$ cat config.mk
export PLATFORM = ihp-sg13g2
export DESIGN_NAME = alu_arbiter
export DESIGN_NICKNAME = d
export VERILOG_FILES = /design/src/rtl/alu_arbiter.sv
export SDC_FILE = /design/constraint.sdc
export NUM_CORES = 1
export LEC_CHECK = 0
export BUFFER_PORTS_ARGS = -buffer_cell sg13g2_buf_2
export CORE_UTILIZATION = 57
export CTS_CLUSTER_DIAMETER = 30
export DETAILED_ROUTE_END_ITERATION = 8
export PLACE_DENSITY = 0.95
export SLEW_MARGIN = 20
export SYNTH_ARGS = -nofsm -noshare
export SYNTH_HDL_FRONTEND = slang
export SYNTH_SLANG_ARGS = --single-unit
export TNS_END_PERCENT = 10
$ cat constraint.sdc
create_clock -name clk -period 3.37 [get_ports clk]
set_input_delay 0.674 -clock clk [delete_from_list [all_inputs] [get_ports clk]]
set_output_delay 0.674 -clock clk [all_outputs]
set_load 0.01 [all_outputs]
$ cat src/rtl/alu_arbiter.sv
// alu_arbiter: round-robin two-port arbiter feeding a shared ALU, with registered operands
// and a 2-entry response FIFO per requester.
module alu_arbiter #(
  parameter int DATA_W = 12,
  parameter int OP_W = 3
) (
  input  logic              clk,
  input  logic              rst,
  input  logic [1:0]        req_valid,
  output logic [1:0]        req_ready,
  input  logic [OP_W-1:0]   req0_opcode,
  input  logic [OP_W-1:0]   req1_opcode,
  input  logic [DATA_W-1:0] req0_op1,
  input  logic [DATA_W-1:0] req0_op2,
  input  logic [DATA_W-1:0] req1_op1,
  input  logic [DATA_W-1:0] req1_op2,
  output logic [OP_W-1:0]   alu_opcode,
  output logic [DATA_W-1:0] alu_op1,
  output logic [DATA_W-1:0] alu_op2,
  input  logic [DATA_W-1:0] alu_result,
  output logic [1:0]        rsp_valid,
  input  logic [1:0]        rsp_ready,
  output logic [DATA_W-1:0] rsp0_data,
  output logic [DATA_W-1:0] rsp1_data,
  output logic              busy
);
  logic stage_valid, stage_owner, last_grant;
  logic [1:0] push, pop, elig, grant, nonempty;
  logic [1:0][DATA_W-1:0] head;
  assign push = {stage_valid & stage_owner, stage_valid & ~stage_owner};
  assign pop = rsp_valid & rsp_ready;
  // A port may only be granted if its FIFO will still have room when the result lands.
  for (genvar i = 0; i < 2; i++) begin : g_fifo
    logic [1:0] count, count_nxt;
    logic wr, rd;
    logic [DATA_W-1:0] mem [2];
    assign count_nxt = count + 2'(push[i]) - 2'(pop[i]);
    assign elig[i] = req_valid[i] & (count_nxt <= 2'd1);
    assign rsp_valid[i] = count != 2'd0;
    assign nonempty[i] = rsp_valid[i];
    assign head[i] = mem[rd];
    always_ff @(posedge clk)
      if (rst) begin
        count <= 2'd0;
        wr <= 1'b0;
        rd <= 1'b0;
        mem[0] <= '0;
        mem[1] <= '0;
      end else begin
        count <= count_nxt;
        if (push[i]) begin
          mem[wr] <= alu_result;
          wr <= ~wr;
        end
        if (pop[i]) rd <= ~rd;
      end
    a_no_overflow: assert property (@(posedge clk) disable iff (rst)
      !(push[i] && !pop[i] && count == 2'd2));
  end
  assign grant = rst ? 2'b00 : (&elig) ? (last_grant ? 2'b01 : 2'b10) : elig;
  assign req_ready = grant;
  assign rsp0_data = head[0];
  assign rsp1_data = head[1];
  assign busy = stage_valid | (|nonempty);
  always_ff @(posedge clk)
    if (rst) begin
      stage_valid <= 1'b0;
      stage_owner <= 1'b0;
      last_grant <= 1'b1;
      alu_opcode <= '0;
      alu_op1 <= '0;
      alu_op2 <= '0;
    end else begin
      stage_valid <= |grant;
      if (|grant) begin
        stage_owner <= grant[1];
        last_grant <= grant[1];
        alu_opcode <= grant[1] ? req1_opcode : req0_opcode;
        alu_op1 <= grant[1] ? req1_op1 : req0_op1;
        alu_op2 <= grant[1] ? req1_op2 : req0_op2;
      end
    end
endmodule

-- Word-level counts from Yosys, hierarchy flattened
Memories as Yosys holds them, arrays and structs flattened. A register that Yosys moved wholly into a read port is not among the register bits.
Cells that the tools add are included.
W data, S select, Z words.
- register bits after elaboration: 38
- RAM bits: 48
- input port bits: 72
- output and inout bits: 56
- logic and storage cells: 62
- memories kept: 2
- add/subtract/negate cells: 4
- magnitude comparators: 2
- multiplexer cells: 24
- bitwise logic cells: 11
- reductions and logical operators: 7
- memories (memory ; depth ; bits a word ; read ports ; clocked after Yosys merged registers in ; write ports ; line ; RTL):
    g_fifo[0].mem ; 2 ; 12 ; 1 ; 1 ; 2 ; 36 ; logic [DATA_W-1:0] mem [2];
    g_fifo[1].mem ; 2 ; 12 ; 1 ; 1 ; 2 ; 36 ;
- operator list (cell ; count):
    $mux W12 ; 4
    $reduce_or A12 Y1 ; 2
    $mux W1 ; 16
    $mux W2 ; 3
    $not A1 Y1 ; 5
    $add A2 B1 Y2 ; 2
    $and A1 B1 Y1 ; 4
    $le A2 B1 Y1 const B ; 2
    $reduce_bool A2 Y1 ; 2
    $reduce_or A2 Y1 ; 2
    $sub A2 B1 Y2 ; 2
    $mux W3 ; 1
    $and A2 B2 Y2 ; 1
    $reduce_and A2 Y1 ; 1
    $or A1 B1 Y1 ; 1

-- Depth between registers and ports, before layout
Gate-level depths: netlist (run 1).
- depth in word-level cells: 10
- depth in mapped cells: 9
- gate-level depth less buffers: 7

-- Worst setup path before layout (run 1)
OpenSTA, ideal clock, no wires.
- kind: input port to output port
- from: in rsp_ready[0]
- to: out req_ready[1]
- arrival: 1.415 ns
- required time: 2.696 ns
- slack: 1.281 ns
- stages on the path: 7
- path buffers: 2
- cells stage by stage: nor2b_1 > nor3_1 > a221oi_1 > nand4_1 > buf_4 > inv_8 > buf_16
- longest elaborated chain between the ends: 7
- ends and longest elaborated chain (element ; line ; RTL):
    start: declaration ; 22 ; input logic [1:0] rsp_ready,
    $and A2 B2 Y2 ; 31 ; assign pop = rsp_valid & rsp_ready;
    $sub A2 B1 Y2 ; 37 ; assign count_nxt = count + 2'(push[i]) - 2'(pop[i]);
    $le A2 B1 Y1 ; 38 ; assign elig[i] = req_valid[i] & (count_nxt <= 2'd1);
    $and A1 B1 Y1 ; 38 ;
    $reduce_and A2 Y1 ; 60 ; assign grant = rst ? 2'b00 : (&elig) ? (last_grant ? 2'b01 : 2'b10) : elig;
    $mux W2 (2 in a row) ; 60 ;
    end: declaration ; 10 ; output logic [1:0] req_ready,
Every way passes these cells.

-- Worst setup path in the final report (run 1)
Ends and elaborated chain as after synthesis.

==> out/results.txt, run 1 <==
Die ar. = 23,000 um2
Routed vias = 3,767
Post-layout instance area = 9970 um2
Crit start category = input port
DRC = 0
HPWL after DPL = 13,300 um
Router iterations before antenna repair = 4
Leak = 264 nW
Peak fanout along the critical path = 8
Post-synth top area share = 0.554
H-tree lvl count = 4
Tap cells = 0
DR iter-0 viols = 266
Share of layout cells above drive strength 1 = 0.241
Crit path required time = 2700 ps
Congestion Overflow GR = 0
Fin. max-slew vios = 0
Setup Skew = 4.03 ps
Simple-Gate Fraction of Synth Area = 0.117
Status = complete, but fails checks
Initial antenna violation count = 0
Die H = 152 um
Setup violators final = 0
Fill count = 565
Flip-flop and latch area = 4310 um2
IO buf count = 127
Final total power = 2.35 mW
Top_reg_cell synth = dfrbpq_1
Setup Fix Bufs, Post-CTS = 0
Die Width = 152 um
Maxcap violations = 0
Drt wl/cell = 24.6 um
Gr usage total = 0.0985
Unrepaired setup endpoints after global routing = false
FF+latch count, synth = 88
CTS tree = done
Synthesis Warnings = 1
Root buffer cell = buf_4
Post-layout min period = 2470 ps
Core area = 13,200 um2
First-pass GRT wire length = 25,900 um
Cells after Synth = 427
Cts bufs inserted = 17
P per Cell Area = 235 nW/um2
Complex-gate fraction of the synthesized area = 0.153
Largest family of logic cells by synthesized area = compound AO/OA/AOI/OAI gates
Slew headroom = 0.856
Top cells by area, synth = dfrbpq_1, mux2_1, nand2_1, a221oi_1, inv_1
Vias in the first global route = 3,725
Synth cell count leaders = dfrbpq_1, nand2_1, inv_1, mux2_1, a221oi_1
Worst Path Class, Setup = in2out
Failing checks = max-fanout violations
HP Class = reg2reg
Fraction of the yosys area taken by sequential cells = 0.554
Later-pin clock latency in the skew report = 330 ps
Multi-input combinational cell area = 2840 um2
Initial Utilization = 0.590
Hold_ws = 294 ps
Largest net degree at the start of global routing = 17
Nets = 741
Mux cell area share after synthesis = 0.0840
Syn Std Cell Area = 7780 um2
Most common cell in the synthesized netlist = dfrbpq_1
CTS sink count = 88
Post-synthesis xor/xnor area fraction = 0.0112
Final Hold Viols = 0
Cell Rows = 30
Worst reg-to-reg setup slack = 1210 ps
Routed Antenna Nets = 0
IO Pins = 128
Longest Clk Path Bufs = 2
Post-CTS resize count = 0
Area added between synthesis and finish = 28.2%
Arrival time worst endpoint = 1800 ps
CP endpoint kind = output pin
Post-CTS Hold Buffers = 0
Synth area leader = dfrbpq_1
Maximum VDD drop = 3.34 mV
F_max = 0.404 GHz
GP Congestion = 0.571
Library cells used by synthesis = 30
Routed vias/inst = 5.58
WL final = 16,600 um
Post-DP Area = 9540 um2
Max-fanout violation count = 1
Syn avg cell area = 18.2 um2
Slew @ Worst Pin = 360 ps
Period Utilization, post-route = 0.734
ANT cells = 0
Setup tns final = 0 ps
Reg clk slew, reported paths = 30 ps
[layout make-up]
| class | count | area share |
|---|---|---|
| flip-flops and latches | 88 | 0.432 |
| multi-input cells | 253 | 0.285 |
| repair buffers | 164 | 0.142 |
| tie cells | 88 | 0.0640 |
| clock buffers | 17 | 0.0393 |
| inverters | 57 | 0.0324 |
| clock inverters | 8 | 0.00437 |
[metal layers]
layer / up-vias / wire length [um] / track usage
Metal5: - / 0 / 0
Metal4: 0 / 819 / 0.00255
Metal3: 159 / 6040 / 0.126
Metal2: 1680 / 9740 / 0.287
Metal1: 1928 / - / -
[kinds of logic after synthesis]
logic type,count (synthesis)
mux,36
flops,88
simple gates,112
xor+xnor,6
other cells,1
buf+inv,85
compound gates,99
[worst paths after layout]
path / from / to / depth (start not counted)
max: rsp_ready[0] / req_ready[1] / 7
min: g_fifo[1].mem[1][10] / g_fifo[1].mem[1][10] / 2
max reg2reg: stage_valid / alu_op1[1] / 9
min reg2reg: g_fifo[1].mem[1][10] / g_fifo[1].mem[1][10] / 2
[state kept, by name, summed over array words and instances, names as in the netlist, named ones only]
register / count
alu_op2: 12
alu_opcode: 3
g_fifo.rd: 2
last_grant: 1
g_fifo.mem: 48
alu_op1: 12
stage_valid: 1
g_fifo.wr: 2
g_fifo.count: 4
stage_owner: 1
[worst max-delay path: stages]
cell	delay, ps
buf_2	70
nor2b_1	170
nor3_1	80
a221oi_1	220
nand4_1	390
inv_8	90
buf_2	110
[where the power goes]
| group | switching [mW] | internal [mW] |
|---|---|---|
| Combinational | 0.123 | 0.0984 |
| Clock | 0.259 | 0.365 |
| Sequential | 0.0218 | 1.48 |
| Total | 0.403 | 1.94 |
[layout by cell type, fill, tap and decap left out, types with 3 or more instances in the layout]
cell and n:
nor2_1 16, a22oi_1 25, mux2_1 36, a21oi_2 17
a21oi_1 15, nand3_1 3, a221oi_1 28, tiehi 88
buf_2 127, buf_1 37, inv_1 64, dfrbpq_1 88
xor2_1 4, o21ai_1 13, nor2b_1 17, nand2_1 59
and3_1 3, buf_8 16, or2_1 3
[metrics by stage]
stage               setup WS [ps]  instances  utilization
floorplan                    1280        514            -
finish                        897        675        0.757
global placement             1010        650        0.724
detailed placement            832        650        0.724
CTS                           925        675        0.757
global route                  832        675        0.757
Power figures use the tool's default switching activity.
==> run 2: changes to the inputs <==
- CORE_UTILIZATION: 57 -> 53
- PLACE_DENSITY: 0.95 -> 0.93
- clock period: 3.37 -> 2.5 ns (I/O delays scaled with it)
==> out/results.txt, run 2 (synthesized netlist as in run 1, its figures left out) <==
Most frequent cells in the layout = buf_2, dfrbpq_1, tiehi, inv_1, nand2_1 (unchanged)
Maximum VDD drop = 4.67 mV (was 3.34 mV)
Core area = 14,100 um2 (was 13,200 um2)
Post-layout instance area = 9970 um2 (unchanged)
Area added between synthesis and finish = 28.2% (unchanged)
Leak = 316 nW (was 264 nW)
Post-layout min period = 2250 ps
WL final = 17,000 um (was 16,600 um)
HP Class = reg2reg (unchanged)
P per Cell Area = 318 nW/um2 (was 235 nW/um2)
Failing checks = max-fanout violations (unchanged)
Metal4 WL post-DR = 374 um (was 819 um)
Setup tns final = 0 ps (unchanged)
Unrepaired setup endpoints after global routing = false (unchanged)
# placed instances = 650 (unchanged)
Final Hold Viols = 0 (unchanged)
Setup Fix Bufs, Post-CTS = 0 (unchanged)
Arrival time worst endpoint = 1750 ps (was 1800 ps)
ANT cells = 0 (unchanged)
Largest net degree at the start of global routing = 17 (unchanged)
Setup violators final = 0 (unchanged)
Period Utilization, post-route = 0.899
Longest Clk Path Bufs = 2 (unchanged)
GP Congestion = 0.615 (was 0.571)
Initial antenna violation count = 0 (unchanged)
Crit start category = flip-flop (was input port)
Crit path cell chain = nor2b_2 -> a21oi_1 -> a221oi_1 -> nand4_1 -> buf_1 -> inv_8 -> buf_1 -> buf_2 (was buf_2 -> nor2b_1 -> nor3_1 -> a221oi_1 -> nand4_1 -> inv_8 -> buf_2)
Max-fanout violation count = 1 (unchanged)
Worst Path Class, Setup = reg2out (was in2out)
CTS tree = done (unchanged)
CP endpoint kind = output pin (unchanged)
Maxcap violations = 0 (unchanged)
Slew headroom = 0.850 (was 0.856)
Die H = 156 um (was 152 um)
Setup Skew = 2.30 ps (was 4.03 ps)
Post-DP Area = 9540 um2 (unchanged)
Fin. max-slew vios = 0 (unchanged)
Metal2 wire length = 8960 um (was 9740 um)
Pre-CTS setup slack = 261 ps (was 832 ps)
Gr usage total = 0.0955 (was 0.0985)
Slew @ Worst Pin = 376 ps (was 360 ps)
Routed vias = 3,703 (was 3,767)
Later-pin clock latency in the skew report = 330 ps (about the same)
Crit path max-delay family = buffers and inverters (was simple AND/OR/NAND/NOR gates)
Critical path origin = stage_valid (was rsp_ready[0])
Hold_ws = 302 ps (was 294 ps)
First-pass GRT wire length = 26,200 um (was 25,900 um)
Net Sw Frac = 0.175 (was 0.172)
Vias in the first global route = 3,977 (was 3,725)
Crit path required time = 2000 ps (was 2700 ps)
Switching pwr = 555 uW (was 403 uW)
Final total power = 3.17 mW (was 2.35 mW)
Reg clk slew, reported paths = 30 ps (about the same)
Combinational fraction of design power = 0.094 (about the same)
Status = complete, but fails checks (unchanged)
Max reg flops = 48 (unchanged)
CP max-delay cell = a221oi_1 (was nand4_1)
DRC = 0 (unchanged)
Metal3 wire length = 7630 um (was 6040 um)
Worst r2r src = stage_valid (unchanged)
CTS sink count = 88 (unchanged)
Final Worst Setup Slack = 252 ps (was 897 ps)
Min-delay src = alu_op2[2] (was g_fifo[1].mem[1][10])
Share of layout cells above drive strength 1 = 0.241 (unchanged)
Most used cell, CP = buf_1 (was buf_2)
Initial Utilization = 0.551 (was 0.590)
Clock power share = 0.268 (was 0.266)
Die ar. = 24,400 um2 (was 23,000 um2)
IO buf count = 127 (unchanged)
Post-CTS Hold Buffers = 0 (unchanged)
Congestion Overflow GR = 0 (unchanged)
Nets = 741 (unchanged)
Max incr delay on CP = 260 ps (was 390 ps)
Routed vias/inst = 5.49 (was 5.58)
Most flops, register = g_fifo.mem (unchanged)
CP bufs+invs = 4 (was 3)
DR iter-0 viols = 221 (was 266)
Routed Antenna Nets = 0 (unchanged)
Tap cells = 0 (unchanged)
Internal power = 2.62 mW (was 1.94 mW)
Post-CTS resize count = 0 (unchanged)
H-tree lvl count = 4 (unchanged)
Commonest non-fill, non-tap cell in the layout = buf_2 (unchanged)
IO Pins = 128 (unchanged)
Cts bufs inserted = 17 (unchanged)
Router iterations before antenna repair = 4 (unchanged)
Final Util = 0.706 (was 0.757)
HPWL after DPL = 13,800 um (was 13,300 um)
Root buffer cell = buf_4 (unchanged)
Die Width = 156 um (was 152 um)
Cell Rows = 31 (was 30)
Drt wl/cell = 25.1 um (was 24.6 um)
Peak fanout along the critical path = 6 (was 8)
Fin cells = 675 (unchanged)
F_max = 0.445 GHz
Seq pwr share = 0.638 (was 0.640)
Largest registers = g_fifo.mem x48, alu_op1 x12, alu_op2 x12 (unchanged)
[run 2: cell counts in the layout (fill, tap and decap cells not counted)]
No cell type changed its count.
[run 2: worst min-delay path, cell delays in order, from the launching register on]
cell and delay, ps:
dfrbpq_1 180, inv_1 30, a221oi_1 60
[run 2: final cells by class]
type / instances / area (um2)
Fill cell: 662 / 4150
Inverter: 57 / 323
Clock buffer: 17 / 392
Sequential cell: 88 / 4310
Timing Repair Buffer: 164 / 1420
Clock inverter: 8 / 43.5
Tie cell: 88 / 639
Multi-Input combinational cell: 253 / 2840
[run 2: path summary, 6_finish.rpt]
kind	cells after the start	to	slack, ps
setup / recovery	8	req_ready[1]	250
hold / removal	2	alu_op2[2]	300
setup reg to reg	10	alu_op1[7]	450
hold reg to reg	2	alu_op2[2]	300
[run 2: power groups by stage]
stage               Sequential, mW  Clock [mW]  Combinational [mW]
detailed placement            2.04           0               0.293
floorplan                     2.04           0               0.162
global route                  2.03       0.917               0.328
finish                        2.02       0.851               0.298
CTS                           2.02       0.864               0.295
global placement              2.04           0               0.282
[run 2: metal layers]
metal	share of wire	vias to the layer above	GRT usage
Metal1	-	1932	-
Metal2	0.53	1692	0.243
Metal3	0.45	79	0.150
Metal4	0.022	0	0
Metal5	0	-	0
==> run 3: changes to the inputs <==
- CORE_UTILIZATION: 53 -> 40
- PLACE_DENSITY: 0.93 -> 0.75
==> out/results.txt, run 3 (synthesized netlist as in run 1, its figures left out) <==
Status = complete, but fails checks (unchanged)
Failing checks = max-fanout violations (unchanged)
Crit path cell chain = nor2b_2 -> a21oi_1 -> a221oi_1 -> nand4_1 -> inv_8 -> buf_2 (was nor2b_2 -> a21oi_1 -> a221oi_1 -> nand4_1 -> buf_1 -> inv_8 -> buf_1 -> buf_2)
IO Pins = 128 (unchanged)
Max-fanout violation count = 1 (unchanged)
WL final = 16,900 um (was 17,000 um)
Setup Fix Bufs, Post-CTS = 0 (unchanged)
Setup tns final = 0 ps (unchanged)
CTS tree = done (unchanged)
Maxcap violations = 0 (unchanged)
Maximum VDD drop = 7.73 mV (was 4.67 mV)
Routed vias = 3,645 (was 3,703)
Post-layout min period = 2110 ps (was 2250 ps)
Root buffer cell = buf_8 (was buf_4)
F_max = 0.475 GHz (was 0.445 GHz)
Leak = 597 nW (was 316 nW)
DRC = 0 (unchanged)
Setup Skew = 10.7 ps (was 2.30 ps)
First-pass GRT wire length = 26,100 um (was 26,200 um)
Longest Clk Path Bufs = 2 (unchanged)
Die Width = 174 um (was 156 um)
Crit path required time = 2000 ps (about the same)
Later-pin clock latency in the skew report = 300 ps (was 330 ps)
Setup violators final = 0 (unchanged)
Unrepaired setup endpoints after global routing = false (unchanged)
Arrival time worst endpoint = 1610 ps (was 1750 ps)
P per Cell Area = 360 nW/um2 (was 318 nW/um2)
Share of layout cells above drive strength 1 = 0.244 (was 0.241)
H-tree lvl count = 4 (unchanged)
Hold_ws = 295 ps (was 302 ps)
ANT cells = 0 (unchanged)
Post-CTS Hold Buffers = 0 (unchanged)
Vias in the first global route = 3,936 (was 3,977)
Die H = 174 um (was 156 um)
Crit path max-delay family = simple AND/OR/NAND/NOR gates (was buffers and inverters)
Drt wl/cell = 24.9 um (was 25.1 um)
Fin. max-slew vios = 0 (unchanged)
Largest net degree at the start of global routing = 17 (unchanged)
Initial antenna violation count = 0 (unchanged)
Crit start category = flip-flop (unchanged)
Pre-CTS setup slack = 373 ps (was 261 ps)
Slew @ Worst Pin = 423 ps (was 376 ps)
Core area = 18,900 um2 (was 14,100 um2)
Nets = 743 (was 741)
Largest registers = g_fifo.mem x48, alu_op1 x12, alu_op2 x12 (unchanged)
GP Congestion = 0.585 (was 0.615)
Most frequent cells in the layout = buf_2, dfrbpq_1, tiehi, inv_1, nand2_1 (unchanged)
Most flops, register = g_fifo.mem (unchanged)
Max incr delay on CP = 360 ps (was 260 ps)
CP max-delay cell = nand4_1 (was a221oi_1)
Post-CTS resize count = 0 (unchanged)
CP bufs+invs = 2 (was 4)
Router iterations before antenna repair = 4 (unchanged)
Cell Rows = 36 (was 31)
Gr usage total = 0.0755 (was 0.0955)
Max reg flops = 48 (unchanged)
Flip-flop and latch area = 4310 um2 (unchanged)
Final Hold Viols = 0 (unchanged)
Final Worst Setup Slack = 393 ps (was 252 ps)
Fill count = 1,036 (was 662)
Die ar. = 30,400 um2 (was 24,400 um2)
Commonest non-fill, non-tap cell in the layout = buf_2 (unchanged)
Area added between synthesis and finish = 33.2% (was 28.2%)
DR iter-0 viols = 150 (was 221)
Peak fanout along the critical path = 7 (was 6)
Routed vias/inst = 5.38 (was 5.49)
CP endpoint kind = output pin (unchanged)
Multi-input combinational cell area = 2840 um2 (unchanged)
HPWL after DPL = 13,600 um (was 13,800 um)
Routed Antenna Nets = 0 (unchanged)
HP Class = reg2reg (unchanged)
Congestion Overflow GR = 0 (unchanged)
Worst Path Class, Setup = reg2out (unchanged)
CTS sink count = 88 (unchanged)
Slew headroom = 0.831 (was 0.850)
Period Utilization, post-route = 0.843 (was 0.899)
IO buf count = 127 (unchanged)
Reg clk slew, reported paths = 30 ps (about the same)
Cts bufs inserted = 17 (unchanged)
Tap cells = 0 (unchanged)
Initial Utilization = 0.412 (was 0.551)
==> run 3: worst reg2reg max path, stage delays in order, from the launching register on <==
cell,delay (ps)
dfrbpq_1,220
nor2b_2,220
a21oi_1,80
a221oi_1,260
nand4_1,360
inv_8,80
buf_1,230
a21oi_1,130
a221oi_1,160
==> run 3: final timing paths <==
kind	startpoint	cells after the start	slack [ps]	endpoint
min	g_fifo[1].mem[1][9]	2	300	g_fifo[1].mem[1][9]
max reg2reg	stage_valid	8	610	alu_op2[8]
max	stage_valid	6	390	req_ready[1]
min reg2reg	g_fifo[1].mem[1][9]	2	300	g_fifo[1].mem[1][9]
==> run 3: area by class of cell <==
type / instances / share of cell area
multi-input combinational: 253 / 0.274
clock buffer: 17 / 0.0723
tie: 88 / 0.0616
clock inverter: 8 / 0.00420
timing repair buffer: 166 / 0.140
sequential: 88 / 0.416
inverter: 57 / 0.0312
==> run 3: where the power goes <==
group	total, mW	switching (mW)	internal (mW)
Clock	1.40	0.438	0.966
Combinational	0.298	0.163	0.135
Sequential	2.03	0.0304	2.00
==> run 3: metrics by stage <==
stage | instance area (um2) | cells | power, mW | utilization
floorplan | 8410 | 514 | 2.20 | -
global placement | 9570 | 652 | 2.33 | 0.507
detailed placement | 9570 | 652 | 2.34 | 0.507
CTS | 10400 | 677 | 3.76 | 0.549
global route | 10400 | 677 | 3.84 | 0.549
finish | 10400 | 677 | 3.73 | 0.549
==> run 3: per-layer routing <==
metal   GRT usage  vias up  wire length (um)
Metal4   0.000446        0               337
Metal2      0.181     1644              8440
Metal5          0        -                 0
Metal1          -     1932                 -
Metal3      0.126       69              8080
